File: src/rtl/pico_stream_out_arb.sv
// -----------------------------------------------------------------------------
// pico_stream_out_arb
//
// Round-robin arbiter that shares a single 128-bit valid/ready stream toward
// PicoStreamOut among NUM_SRC result producers. One source is granted at a
// time for a burst that ends on the source's last flag or after MAX_BURST
// beats. Priority then rotates so the next search starts just after the
// source that was granted.
//
// Optional feature: define ARB_HDR_EN to send one header beat in front of
// every grant. The header carries a rolling 8-bit sequence number and the
// granted source index. Without the macro, only source beats reach the output.
//
// Parameters
//   NUM_SRC    number of requesters (2..16)
//   MAX_BURST  maximum data beats per grant (1..256)
//
// Ports
//   PicoClk    clock; every flop in this block is in this domain
//   rst        synchronous, active-high reset
//   src_valid  per-source beat valid
//   src_data   per-source beat data, source i at [128*i+127 : 128*i]
//   src_last   per-source end-of-packet flag, qualified by src_valid
//   src_rdy    per-source ready; only the granted source sees out_rdy
//   out_valid  stream valid toward PicoStreamOut s_valid
//   out_data   stream data toward PicoStreamOut s_data
//   out_rdy    stream ready from PicoStreamOut s_rdy
//   grant_id   index of the current or most recent grant
//   beat_cnt   total beats accepted at the output (headers included)
// -----------------------------------------------------------------------------
module pico_stream_out_arb #(
    parameter int NUM_SRC   = 4,
    parameter int MAX_BURST = 16
) (
    input  logic                     PicoClk,
    input  logic                     rst,
    input  logic [NUM_SRC-1:0]       src_valid,
    input  logic [NUM_SRC*128-1:0]   src_data,
    input  logic [NUM_SRC-1:0]       src_last,
    output logic [NUM_SRC-1:0]       src_rdy,
    output logic                     out_valid,
    output logic [127:0]             out_data,
    input  logic                     out_rdy,
    output logic [3:0]               grant_id,
    output logic [31:0]              beat_cnt
);

    // Source vectors are padded to 16 entries so a 4-bit grant index can
    // address them directly for any NUM_SRC without going out of range.
    localparam int MAX_SRC = 16;

`ifdef ARB_HDR_EN
    typedef enum logic [1:0] {
        ST_IDLE  = 2'd0,
        ST_HDR   = 2'd1,
        ST_BURST = 2'd2
    } state_t;
`else
    typedef enum logic [1:0] {
        ST_IDLE  = 2'd0,
        ST_BURST = 2'd2
    } state_t;
`endif

    state_t         r_state;
    state_t         w_state_next;

    logic [3:0]     r_grant_id;
    logic [3:0]     r_rr_ptr;
    logic [8:0]     r_burst_cnt;
    logic [31:0]    r_beat_cnt;
`ifdef ARB_HDR_EN
    logic [7:0]     r_hdr_seq;
`endif

    logic [MAX_SRC-1:0] w_valid_pad;
    logic [MAX_SRC-1:0] w_last_pad;
    logic [127:0]       w_data_pad [MAX_SRC];

    logic [3:0]     w_cand_idx [NUM_SRC];
    logic           w_pick_any;
    logic [3:0]     w_pick_idx;

    logic           w_in_burst;
    logic           w_burst_full;
    logic           w_xfer;
    logic           w_hdr_xfer;

    genvar gi;

    // -------------------------------------------------------------------------
    // Unpack the flat source buses into 16-entry arrays; unused slots read 0.
    // -------------------------------------------------------------------------
    generate
        for (gi = 0; gi < MAX_SRC; gi++) begin : g_pad
            if (gi < NUM_SRC) begin : g_real
                assign w_valid_pad[gi] = src_valid[gi];
                assign w_last_pad[gi]  = src_last[gi];
                assign w_data_pad[gi]  = src_data[gi*128 +: 128];
            end else begin : g_unused
                assign w_valid_pad[gi] = 1'b0;
                assign w_last_pad[gi]  = 1'b0;
                assign w_data_pad[gi]  = '0;
            end
        end
    endgenerate

    // -------------------------------------------------------------------------
    // Round-robin search order: candidate k is (rr_ptr + 1 + k) mod NUM_SRC.
    // rr_ptr is always below NUM_SRC, so the sum stays below 2*NUM_SRC and a
    // single conditional subtract gives the modulo.
    // -------------------------------------------------------------------------
    generate
        for (gi = 0; gi < NUM_SRC; gi++) begin : g_cand
            logic [5:0] w_sum;
            assign w_sum          = 6'(r_rr_ptr) + 6'(gi + 1);
            assign w_cand_idx[gi] = (w_sum >= 6'(NUM_SRC)) ? 4'(w_sum - 6'(NUM_SRC))
                                                           : 4'(w_sum);
        end
    endgenerate

    // Walk candidates from the back so the lowest-numbered valid one wins.
    always_comb begin
        w_pick_any = 1'b0;
        w_pick_idx = '0;
        for (int k = NUM_SRC - 1; k >= 0; k--) begin
            if (w_valid_pad[w_cand_idx[k]]) begin
                w_pick_any = 1'b1;
                w_pick_idx = w_cand_idx[k];
            end
        end
    end

    // -------------------------------------------------------------------------
    // Ready fan-out: only the granted source sees out_rdy, and only in BURST.
    // -------------------------------------------------------------------------
    assign w_in_burst = (r_state == ST_BURST);

    generate
        for (gi = 0; gi < NUM_SRC; gi++) begin : g_rdy
            assign src_rdy[gi] = w_in_burst && out_rdy && (r_grant_id == 4'(gi));
        end
    endgenerate

    // The transfer being accepted now is the one that reaches MAX_BURST.
    assign w_burst_full = ((r_burst_cnt + 9'd1) == 9'(MAX_BURST));

    // -------------------------------------------------------------------------
    // Next-state and output datapath
    // -------------------------------------------------------------------------
    always_comb begin
        w_state_next = r_state;
        out_valid    = 1'b0;
        out_data     = '0;
        w_xfer       = 1'b0;
        w_hdr_xfer   = 1'b0;

        case (r_state)
            ST_IDLE: begin
                if (w_pick_any) begin
`ifdef ARB_HDR_EN
                    w_state_next = ST_HDR;
`else
                    w_state_next = ST_BURST;
`endif
                end
            end

`ifdef ARB_HDR_EN
            ST_HDR: begin
                out_valid = 1'b1;
                out_data  = {104'h0, r_hdr_seq, 12'h0, r_grant_id};
                if (out_rdy) begin
                    w_hdr_xfer   = 1'b1;
                    w_state_next = ST_BURST;
                end
            end
`endif

            ST_BURST: begin
                // Zero-latency pass-through of the granted source. The grant
                // is held even while that source drops valid.
                out_valid = w_valid_pad[r_grant_id];
                out_data  = w_data_pad[r_grant_id];
                w_xfer    = w_valid_pad[r_grant_id] && out_rdy;
                if (w_xfer && (w_last_pad[r_grant_id] || w_burst_full)) begin
                    w_state_next = ST_IDLE;
                end
            end

            default: begin
                w_state_next = ST_IDLE;
            end
        endcase
    end

    // -------------------------------------------------------------------------
    // State register
    // -------------------------------------------------------------------------
    always_ff @(posedge PicoClk) begin
        if (rst) begin
            r_state <= ST_IDLE;
        end else begin
            r_state <= w_state_next;
        end
    end

    // -------------------------------------------------------------------------
    // Grant bookkeeping and counters. rr_ptr resets to the last source so the
    // first search after reset starts at source 0.
    // -------------------------------------------------------------------------
    always_ff @(posedge PicoClk) begin
        if (rst) begin
            r_grant_id  <= '0;
            r_rr_ptr    <= 4'(NUM_SRC - 1);
            r_burst_cnt <= '0;
            r_beat_cnt  <= '0;
        end else begin
            if ((r_state == ST_IDLE) && w_pick_any) begin
                r_grant_id  <= w_pick_idx;
                r_rr_ptr    <= w_pick_idx;
                r_burst_cnt <= '0;
            end else if (w_xfer) begin
                r_burst_cnt <= r_burst_cnt + 9'd1;
            end

            // Headers count toward the total but not toward the burst limit.
            if (w_xfer || w_hdr_xfer) begin
                r_beat_cnt <= r_beat_cnt + 32'd1;
            end
        end
    end

`ifdef ARB_HDR_EN
    always_ff @(posedge PicoClk) begin
        if (rst) begin
            r_hdr_seq <= '0;
        end else if (w_hdr_xfer) begin
            r_hdr_seq <= r_hdr_seq + 8'd1;
        end
    end
`endif

    assign grant_id = r_grant_id;
    assign beat_cnt = r_beat_cnt;

endmodule

File: config.mk
export PLATFORM = asap7
export DESIGN_NAME = pico_stream_out_arb
export DESIGN_NICKNAME = d
export VERILOG_FILES = /design/src/rtl/pico_stream_out_arb.sv
export SDC_FILE = /design/constraint.sdc
export NUM_CORES = 1
export LEC_CHECK = 0
export BUFFER_PORTS_ARGS = -buffer_cell BUFx4_ASAP7_75t_R
export CORE_AREA = 1.5 1.5 22.1 22.3
export CORNER = TC
export CTS_CLUSTER_SIZE = 25
export DETAILED_ROUTE_END_ITERATION = 10
export DIE_AREA = 0 0 23.6 23.8
export GPL_TIMING_DRIVEN = 1
export PLACE_DENSITY = 0.58
export SYNTH_ARGS = -nofsm -noshare
export SYNTH_HDL_FRONTEND = slang
export SYNTH_SLANG_ARGS = --single-unit
File: constraint.sdc
# times in ps, capacitances in fF
create_clock -name PicoClk -period 1010 [get_ports PicoClk]
set_clock_uncertainty 10 [all_clocks]
set_input_delay 202 -clock PicoClk [delete_from_list [all_inputs] [get_ports PicoClk]]
set_output_delay 202 -clock PicoClk [all_outputs]
set_load 1 [all_outputs]
Word level (Yosys, flattened, before mapping)
Cells that the tools add are included.
{"block": "word_totals", "regBits": 51, "latch_bits": 0, "ramBits": 0, "rom_bits": 0, "output_inout_bits": 169, "wordCells": 79, "memories": 0}
{"block": "classes", "n_addsub": 10, "n_mul": 0, "div": 0, "n_lt_le_gt_ge": 10, "eq_ne": 7, "shifts": 0, "n_mux": 33, "n_bitwise": 1, "reduce_logical": 13}
{"cell": "binary-select mux 128 bit (select 4 bit)", "n": 1}
{"cell": "2-to-1 mux 128 bit", "n": 3}
{"cell": "adder 32 x 1 -> 32 bit, second input constant", "n": 1}
{"cell": "2-to-1 mux 4 bit", "n": 8}
{"cell": "< comparator 4 x 5 -> 1 bit, second input constant", "n": 5}
{"cell": "binary-select mux 1 bit (select 4 bit)", "n": 6}
{"cell": ">= comparator 5 x 3 -> 1 bit, second input constant", "n": 4}
{"cell": "subtractor 4 x 3 -> 4 bit, second input constant", "n": 4}
{"cell": "2-to-1 mux 1 bit", "n": 12}
{"cell": "adder 4 x 2 -> 5 bit, second input constant", "n": 2}
{"cell": "adder 9 x 1 -> 9 bit, second input constant", "n": 1}
{"cell": "== test 9 x 5 -> 1 bit, second input constant", "n": 1}
{"cell": "== test 4 x 2 -> 1 bit, second input constant", "n": 2}
{"cell": "logical AND 1 bit", "n": 8}
{"cell": "adder 4 x 1 -> 5 bit, second input constant", "n": 1}
{"cell": "adder 4 x 3 -> 5 bit, second input constant", "n": 1}
{"cell": ">= comparator 5 bit, second input constant", "n": 1}
{"cell": "NOT 4 -> 5 bit", "n": 1}
{"cell": "== test 4 x 1 -> 1 bit, second input constant", "n": 1}
{"cell": "zero test 4 bit", "n": 1}
{"cell": "2-to-1 mux 2 bit", "n": 2}
{"cell": "one-hot mux 2 bit (2 select lines)", "n": 1}
{"cell": "== test 2 bit, second input constant", "n": 1}
{"cell": "zero test 2 bit", "n": 1}
{"cell": "other kinds (5)", "n": 5}

Logic depth before layout (Yosys ltp)
Gate-level depths: netlist of the first run.
{"block": "depth", "ltp_word": 11, "depth_mapped": 9}

Worst setup path before layout of the first run
OpenSTA, ideal clock, no wires.
{"block": "synth_path", "path_type": "input to output", "startpoint": "in src_valid[0]", "endpoint": "out out_valid", "t_arrival_ps": 303.9, "required_ps": 798.0, "setup_slack_ps": 494.1, "stages": 4, "n_path_buf": 0, "cell_sequence": "AND2x2 -> AO21x1 -> OR2x2 -> OA211x2"}
{"block": "synth_between", "elab_chain_len": 3}
{"item": "start: declaration", "line": "37", "source": "input logic [NUM_SRC-1:0] src_valid,"}
{"item": "binary-select mux 1 bit (select 4 bit)", "line": "183", "source": "out_valid = w_valid_pad[r_grant_id];"}
{"item": "2-to-1 mux 1 bit (not written as such)", "line": "183"}
{"item": "2-to-1 mux 1 bit", "line": "158", "source": "case (r_state)"}
{"item": "end: declaration", "line": "41", "source": "output logic out_valid,"}
No other way between the ends. The select of a mux whose other input is x is not followed.

Worst setup path in the final report of the first run
{"block": "layout_path", "startpoint": "reg r_grant_id[1], in the netlist grant_id[1]", "endpoint": "out out_data[16]"}
{"block": "layout_between", "elab_chain_len": 5}
{"item": "start: declaration", "line": "68", "source": "logic [3:0] r_grant_id;"}
{"item": "start signal: assignment", "line": "220", "source": "r_grant_id <= w_pick_idx;"}
{"item": "NOT 4 -> 5 bit (not written as such)", "line": "184", "source": "out_data = w_data_pad[r_grant_id];"}
{"item": "binary-select mux 128 bit (select 4 bit)", "line": "184"}
{"item": "2-to-1 mux 128 bit (not written as such) (2 in series)", "line": "184"}
{"item": "2-to-1 mux 128 bit", "line": "158"}
{"item": "end: declaration", "line": "42", "source": "output logic [127:0] out_data,"}
No other way between the ends. The select of a mux whose other input is x is not followed.

==> results of run 1 <==
[flip-flops by register name, summed over array words and instances (netlist names)]
register,count
r_rr_ptr,2
r_state,1
beat_cnt,32
grant_id,2
r_burst_cnt,9
[area by class of cell]
class                      count  area [µm²]  area share
timing repair buffer         698        72.0       0.395
sequential                    46        13.5      0.0740
inverter                      43        1.97      0.0108
clock inverter                 1      0.0729    0.000400
clock buffer                   7       0.656     0.00360
tie                            2      0.0875    0.000481
tap                          152        4.43      0.0243
multi-input combinational    947        89.4       0.491
[worst register-to-register path, stage by stage, from the launching register on]
cell and delay (ps):
DFFHQNx3_ASAP7_75t_R 132, INVx4_ASAP7_75t_R 80, BUFx3_ASAP7_75t_R 116, AO21x1_ASAP7_75t_R 79
AOI22x1_ASAP7_75t_R 57, OR4x1_ASAP7_75t_R 103, OAI21x1_ASAP7_75t_R 27, AND3x1_ASAP7_75t_R 27
[cell families (layout without fill, tap and decap cells)]
| group | after synthesis | after routing |
|---|---|---|
| simple gates | 504 | 504 |
| compound gates | 427 | 427 |
| buf+inv | 153 | 749 |
| flops | 46 | 46 |
| xor+xnor | 16 | 16 |
| other cells | 1 | 2 |
[metal layers]
metal / vias to the layer above / GRT usage
M7: - / 0
M1: 5144 / -
M2: 6866 / 0.256
M4: 455 / 0.124
M6: 4 / 0.000757
M3: 1223 / 0.201
M5: 8 / 0.0817
[placed cells by master, fill, tap and decap left out, drive strengths merged, types with 2 or more instances in the layout]
cell    count
AOI21       2
DFFHQN     46
BUF       705
TIELO       2
OR5        10
XNOR2      13
AND2      281
OR4         9
OAI21      20
XOR2        3
NAND2      11
AND3       25
OA211     133
OR2       141
INV        44
AO21      266
OR3        25
AO221       2
[path summary, 6_finish.rpt]
| check | startpoint | end |
|---|---|---|
| worst max-delay path | grant_id[1] | out_data[16] |
| worst min-delay path | beat_cnt[7] | beat_cnt[7] |
| worst max register to register | grant_id[1] | beat_cnt[17] |
| worst min register to register | beat_cnt[7] | beat_cnt[7] |
[metrics by stage]
stage / worst slack (ps) / cell area, µm² / util / std cells
final: 253 / 182 / 0.431 / 1896
after global routing: 235 / 182 / 0.431 / 1896
after CTS: 248 / 181 / 0.429 / 1894
after detailed placement: 315 / 180 / 0.427 / 1886
after global placement: 319 / 180 / 0.427 / 1886
after floorplan: 494 / 113 / - / 1148
[power breakdown]
| group | total [mW] | switching, mW | internal [mW] |
|---|---|---|---|
| logic | 0.223 | 0.0727 | 0.150 |
| registers | 0.0591 | 0.00437 | 0.0547 |
| clock network | 0.0286 | 0.0173 | 0.0114 |
==> out/qor.txt, run 1 <==
=====================================================================================================
Run status                                                                               complete, no violations
Most numerous cell types in the synthesized netlist                                      AND2x2_ASAP7_75t_R, AO21x1_ASAP7_75t_R, OR2x2_ASAP7_75t_R
Global-route wire length before repair                                                        8810 µm
Final hold vios                                                                                     0
WL M2                                                                                         2080 µm
Filler cell count in the final layout                                                            2288
Num rows                                                                                           76
Flop-to-flop setup slack                                                                       368 ps
TritonCTS clock tree                                                                            built
Initial core utilization                                                                        0.267
Post-CTS Setup Inserts                                                                              0
Syn-to-layout area delta                                                                        61.4%
Hold/Removal Path Class                                                                  flop to flop
Routed wire length                                                                            6550 µm
Total via count in the routed design                                                            13700
TritonCTS Sinks                                                                                    46
Post-synthesis xor/xnor area fraction                                                          0.0230
Total Nets Final                                                                                 2266
Number of placed I/O pins                                                                         692
Cts repair resizes                                                                                  0
Leakage dissipation                                                                            190 nW
Number of max-slew violations in the final report                                                   0
Top achievable clock speed                                                                   1320 MHz
Bufs on Longest Clock Path                                                                          2
Count of port buffers added during placement                                                      689
Cts hold-fix bufs                                                                                   0
Synth warnings                                                                                      1
Max IR drop VDD                                                                            0.000642 V
Setup repair after global routing missed its margin                                             false
Clock latency on the worst-skew pair                                                            57 ps
Synth Flop Type                                                                          DFFHQNx1_ASAP7_75t_R
Last weighted congestion value of the routability-driven placer                                 0.634
Floorplan Core Area                                                                           422 µm²
Stages on worst setup path                                                                          7
Worst-path cell with the longest stage delay                                             DFFHQNx3_ASAP7_75t_R
Required time at the worst-slack endpoint                                                      798 ps
Tcrit/Tclk final                                                                                0.749
Post-route DRC violation count                                                                      0
Total Power                                                                                  0.311 mW
Worst-path clk slew                                                                             26 ps
CTS Root Buffer Type                                                                     BUFx4_ASAP7_75t_R
Largest family of logic cells by synthesized area                                        simple AND/OR/NAND/NOR gates
Synthesized-area fraction occupied by and/or/nand/nor cells                                     0.395
Number of search-and-repair iterations in the first detailed-routing pass                           4
Critical path start-end classification                                                   flop to output port
Largest net degree at the start of global routing                                                 199
Portion of the post-synthesis area used by sequential elements                                  0.119
Clock period minus final worst setup slack                                                     757 ps
Post-synth design cell area                                                                   113 µm²
Crit path buf inv count                                                                             3
Power density cells                                                                       1710 mW/mm²
Total CTS buffers                                                                                   5
Least-Margin Pin Slew                                                                          239 ps
Post-synthesis share of cell area spent on full adders, half adders and majority gates              0
WL/cell                                                                                       3.45 µm
Half-perimeter wire length after placement                                                    5440 µm
Maximum fanout along the worst path                                                               130
Kind of cell adding the most delay to the critical path                                  buffers and inverters
Number of nets with antenna violations after routing                                                0
Die width                                                                                     23.6 µm
Area fraction in compound gates after synthesis                                                 0.375
Hold depth                                                                                          1
Number of vias per cell                                                                          7.23
Cell variety after synth                                                                           27
Detailed Route Iter0 Violations                                                                   280
MaxCap Viol Count                                                                                   0
Yosys reg bits                                                                                     46
Type of element launching the critical path                                                      flop
Final setup fails                                                                                   0
Number of diodes added for antenna fixing                                                           0
GRT overflow                                                                                        0
Largest cells by area after synthesis                                                    AND2x2_ASAP7_75t_R, AO21x1_ASAP7_75t_R, OA211x2_ASAP7_75t_R, DFFHQNx1_ASAP7_75t_R, OR2x2_ASAP7_75t_R
Fraction of registers with async set/reset                                                          0
GRT Util Overall                                                                                0.131
Biggest cell delay along the critical path                                                     132 ps
Die H                                                                                         23.8 µm
Die ar.                                                                                       562 µm²
Data arrival time of the critical path                                                         545 ps
Number of H-tree levels                                                                             2
Syn Area/Cell                                                                              0.0983 µm²
Cell count after synthesis                                                                       1147
Vias in the first global route                                                                  12181
Detailed-routed wire length on M4                                                             1350 µm
Most area-hungry cell type in the Yosys netlist                                          AND2x2_ASAP7_75t_R
Hold_ws                                                                                       47.6 ps
Top-area cell type share of the netlist area                                                    0.218
Critical Path, Cell by Cell                                                              BUFx10 -> BUFx24 -> AND2x2 -> AO21x1 -> OR2x2 -> OA211x2 -> BUFx4
Max-Slew Margin vs Limit                                                                        0.254
Ratio of cells with drive above 1 in the final layout                                           0.735
Total negative slack                                                                             0 ps
Routed length on M3                                                                           2280 µm
Number of cells on the worst reg-to-reg path                                                        7
Type of destination of the critical path                                                  output port
Most frequent cell after synthesis                                                       AND2x2_ASAP7_75t_R
=====================================================================================================
Note: power is estimated with default switching activity, not from simulation.
==> inputs of run 2 (changes only) <==
ABC_AREA = 1   (was unset)
CORE_AREA = 1.5 1.5 22.4 22.6   (was 1.5 1.5 22.1 22.3)
DIE_AREA = 0 0 23.9 24.1   (was 0 0 23.6 23.8)
PLACE_DENSITY = 0.54   (was 0.58)
clock period = 745 ps   (was 1010 ps; I/O delays follow)
==> run 2 against run 1 <==
Register-to-register slack got worse by 87 ps. Area after synthesis down 13%. Worst setup slack worse by 96 ps. Sequential cell count did not move. First-iteration DRC count down 45%. Sequential power up 43%.
==> out/qor.txt, run 2 <==
========================================================================================
Run status                                                                  complete, no violations   unchanged
Setup slack at placement                                                          242 ps   was 315 ps
Portion of the post-synthesis area used by sequential elements                     0.137   was 0.119
Cell count after synthesis                                                           853   was 1147
Most common cell after layout, fill and taps aside                          BUFx4_ASAP7_75t_R   unchanged
Fraction of registers with async set/reset                                             0   unchanged
CTS Root Buffer Type                                                        BUFx4_ASAP7_75t_R   unchanged
Routed wire length                                                               6990 µm   was 6550 µm
Detailed Route Iter0 Violations                                                      154   was 280
Critical path start-end classification                                      flop to output port   unchanged
TritonCTS Sinks                                                                       46   unchanged
Total CTS buffers                                                                      5   unchanged
GRT Util Overall                                                                   0.137   was 0.131
Top achievable clock speed                                                      1700 MHz
Largest register FFs                                                                  32   unchanged
Number of nets with antenna violations after routing                                   0   unchanged
Capture instance of the worst register-to-register path                      beat_cnt[5]   was beat_cnt[17]
Cts repair resizes                                                                     0   unchanged
Die H                                                                            24.1 µm   was 23.8 µm
Top-area cell type share of the netlist area                                       0.345   was 0.218
Cell-internal power                                                             0.441 mW   was 0.216 mW
Max-Slew Margin vs Limit                                                           0.322   was 0.254
Hold depth                                                                             1   unchanged
WL/cell                                                                          4.28 µm   was 3.45 µm
Hold/Removal Path Class                                                     flop to flop   unchanged
Vias in the first global route                                                     11278   was 12181
Power density cells                                                          4230 mW/mm²   was 1710 mW/mm²
Setup repair after global routing missed its margin                                false   unchanged
Initial core utilization                                                           0.226   was 0.267
Type of destination of the critical path                                     output port   unchanged
Post-synth design cell area                                                     98.1 µm²   was 113 µm²
Num rows                                                                              77   was 76
Last weighted congestion value of the routability-driven placer                    0.629   was 0.634
Synth Flop Type                                                             DFFHQNx1_ASAP7_75t_R   unchanged
Biggest cell delay along the critical path                                         88 ps   was 132 ps
Filler cell count in the final layout                                               2247   was 2288
Half-perimeter wire length after placement                                       6030 µm   was 5440 µm
Flop-to-flop setup slack                                                          281 ps   was 368 ps
Number of cells on the worst reg-to-reg path                                           9   was 7
Number of diodes added for antenna fixing                                              0   unchanged
Worst-path cell with the longest stage delay                                AND2x2_ASAP7_75t_R   was DFFHQNx3_ASAP7_75t_R
GRT overflow                                                                           0   unchanged
Tcrit/Tclk final                                                                   0.789
Startpoint of the worst hold path                                            beat_cnt[6]   was beat_cnt[7]
Global-route wire length before repair                                           9020 µm   was 8810 µm
Number of placed I/O pins                                                            692   unchanged
Post-CTS Setup Inserts                                                                 0   unchanged
Endpoint with the worst hold slack                                           beat_cnt[6]   was beat_cnt[7]
Syn-to-layout area delta                                                           72.9%   was 61.4%
Number of H-tree levels                                                                2   unchanged
Clock latency on the worst-skew pair                                               62 ps   was 57 ps
Crit path buf inv count                                                                2   was 3
Cell variety after synth                                                              35   was 27
Syn Area/Cell                                                                  0.115 µm²   was 0.0983 µm²
Most area-hungry cell type in the Yosys netlist                             AO22x1_ASAP7_75t_R   was AND2x2_ASAP7_75t_R
Number of vias per cell                                                             7.69   was 7.23
MaxCap Viol Count                                                                      0   unchanged
Number of search-and-repair iterations in the first detailed-routing pass              4   unchanged
Max IR drop VDD                                                                0.00281 V   was 0.000642 V
Total via count in the routed design                                               12555   was 13700
Synth warnings                                                                         1   unchanged
Switch share                                                                       0.384   was 0.304
Least-Margin Pin Slew                                                             217 ps   was 239 ps
Leakage dissipation                                                               168 nW   was 190 nW
Data arrival time of the critical path                                            429 ps   was 545 ps
Most used cells in the layout excluding fill and tap cells                  BUFx4_ASAP7_75t_R, AO22x1_ASAP7_75t_R, OA21x2_ASAP7_75t_R   was BUFx4_ASAP7_75t_R, AND2x2_ASAP7_75t_R, AO21x1_ASAP7_75t_R
Final hold vios                                                                        0   unchanged
Most frequent cell after synthesis                                          AO22x1_ASAP7_75t_R   was AND2x2_ASAP7_75t_R
Largest cells by area after synthesis                                       AO22x1_ASAP7_75t_R, OA21x2_ASAP7_75t_R, DFFHQNx1_ASAP7_75t_R, BUFx2_ASAP7_75t_R, NAND2x1_ASAP7_75t_R   was AND2x2_ASAP7_75t_R, AO21x1_ASAP7_75t_R, OA211x2_ASAP7_75t_R, DFFHQNx1_ASAP7_75t_R, OR2x2_ASAP7_75t_R
Cts hold-fix bufs                                                                      0   unchanged
Total negative slack                                                                0 ps   unchanged
Required time at the worst-slack endpoint                                         586 ps   was 798 ps
TritonCTS clock tree                                                               built   unchanged
Bufs on Longest Clock Path                                                             2   unchanged
Post-route DRC violation count                                                         0   unchanged
Type of element launching the critical path                                         flop   unchanged
Maximum fanout along the worst path                                                   47   was 130
Die width                                                                        23.9 µm   was 23.6 µm
Reg-to-reg startpoint                                                        grant_id[1]   unchanged
Net Sw Power                                                                    0.275 mW   was 0.0943 mW
Count of port buffers added during placement                                         689   unchanged
Yosys reg bits                                                                        46   unchanged
Ratio of cells with drive above 1 in the final layout                              0.606   was 0.735
Sequential fraction of design power                                                0.118   was 0.190
Kind of cell adding the most delay to the critical path                     buffers and inverters   unchanged
Most numerous cell types in the synthesized netlist                         AO22x1_ASAP7_75t_R, OA21x2_ASAP7_75t_R, BUFx2_ASAP7_75t_R   was AND2x2_ASAP7_75t_R, AO21x1_ASAP7_75t_R, OR2x2_ASAP7_75t_R
Power share of the clock group                                                     0.083   was 0.092
Worst-path clk slew                                                                31 ps   was 26 ps
Share of total power in combinational logic                                        0.799   was 0.718
Worst Setup Slack, final                                                          157 ps   was 253 ps
Die ar.                                                                          576 µm²   was 562 µm²
Floorplan Core Area                                                              433 µm²   was 422 µm²
Clock period minus final worst setup slack                                        588 ps
Largest net degree at the start of global routing                                    128   was 199
Number of max-slew violations in the final report                                      0   unchanged
Critical Path, Cell by Cell                                                 AND2x2 -> BUFx3 -> AO22x1 -> OA21x2 -> BUFx4   was BUFx10 -> BUFx24 -> AND2x2 -> AO21x1 -> OR2x2 -> OA211x2 -> BUFx4
Final setup fails                                                                      0   unchanged
Total Nets Final                                                                    2001   was 2266
========================================================================================
run 2: cell types whose count changed after synthesis, sizes merged, moves of 9 or more:
cell	previous run	this run
XNOR2	13	1
BUF	110	84
NAND2	11	61
AO22	1	258
INV	43	61
OR3	25	5
OR2	141	2
NOR2	1	44
OA211	133	0
AND2	281	24
OR5	10	1
OA21	0	137
AOI21	2	36
AO21	266	17
run 2: final cells by class:
cell class	instances	area, µm²	share of cell area
Inverter	61	2.87	0.0169
Tap cell	154	4.49	0.0265
Tie cell	2	0.0875	0.000516
Clock inverter	1	0.102	0.000602
Sequential cell	46	13.4	0.0791
Timing Repair Buffer	701	72.1	0.425
Clock buffer	7	1.15	0.00679
Multi-Input combinational cell	661	75.3	0.444
run 2: how the worst max path moves through the flow:
stage	start	endpoint	cells after the start
after floorplan	grant_id[1]	out_data[101]	5
after global placement	grant_id[1]	out_data[58]	5
after detailed placement	grant_id[1]	out_data[58]	5
after CTS	grant_id[1]	out_data[58]	5
after global routing	grant_id[1]	out_data[58]	5
final	grant_id[1]	out_data[58]	5
run 2: routing by layer:
metal / track usage / wire length, µm
M2: 0.265 / 2270
M3: 0.203 / 2380
M4: 0.110 / 1280
M5: 0.116 / 1060
M6: 0 / 0
M7: 0 / 0
run 2: kinds of logic after synthesis:
kind of cell,Yosys count,synth area share
AO/OA/AOI/OAI,469,0.574
AND/OR/NAND/NOR,183,0.179
buffers and inverters,145,0.0946
flip-flops,46,0.137
XOR/XNOR,9,0.0147
other,1,0.000446
run 2: worst reg2reg max path, stage delays in order, from the launching register on:
cell and delay (ps):
DFFHQNx1_ASAP7_75t_R 83, NOR2x1_ASAP7_75t_R 104, AOI22x1_ASAP7_75t_R 46, AOI21x1_ASAP7_75t_R 25, BUFx3_ASAP7_75t_R 68, NAND2x1_ASAP7_75t_R 35, INVx1_ASAP7_75t_R 25, NAND2x1_ASAP7_75t_R 16
NAND2x1_ASAP7_75t_R 13, AND3x1_ASAP7_75t_R 26
run 2: through the flow:
| step | cell area, µm² | std cells | util | total power, mW | hold WS (ps) |
|---|---|---|---|---|---|
| 2_1_floorplan | 98.1 | 854 | - | 0.424 | 45.5 |
| 3_3_place_gp | 168 | 1624 | 0.387 | 0.656 | 48.3 |
| 3_5_place_dp | 168 | 1624 | 0.387 | 0.657 | 50.4 |
| 4_1_cts | 169 | 1632 | 0.390 | 0.715 | 49.9 |
| 5_1_grt | 170 | 1633 | 0.391 | 0.746 | 52.0 |
| 6_report | 170 | 1633 | 0.391 | 0.717 | 50.0 |
run 2: power by group through the flow:
stage	combinational (mW)	clock, mW	sequential (mW)
2_1_floorplan	0.339	0	0.0850
3_3_place_gp	0.569	0	0.0877
3_5_place_dp	0.569	0	0.0877
4_1_cts	0.570	0.0601	0.0844
5_1_grt	0.599	0.0622	0.0848
6_report	0.573	0.0595	0.0844
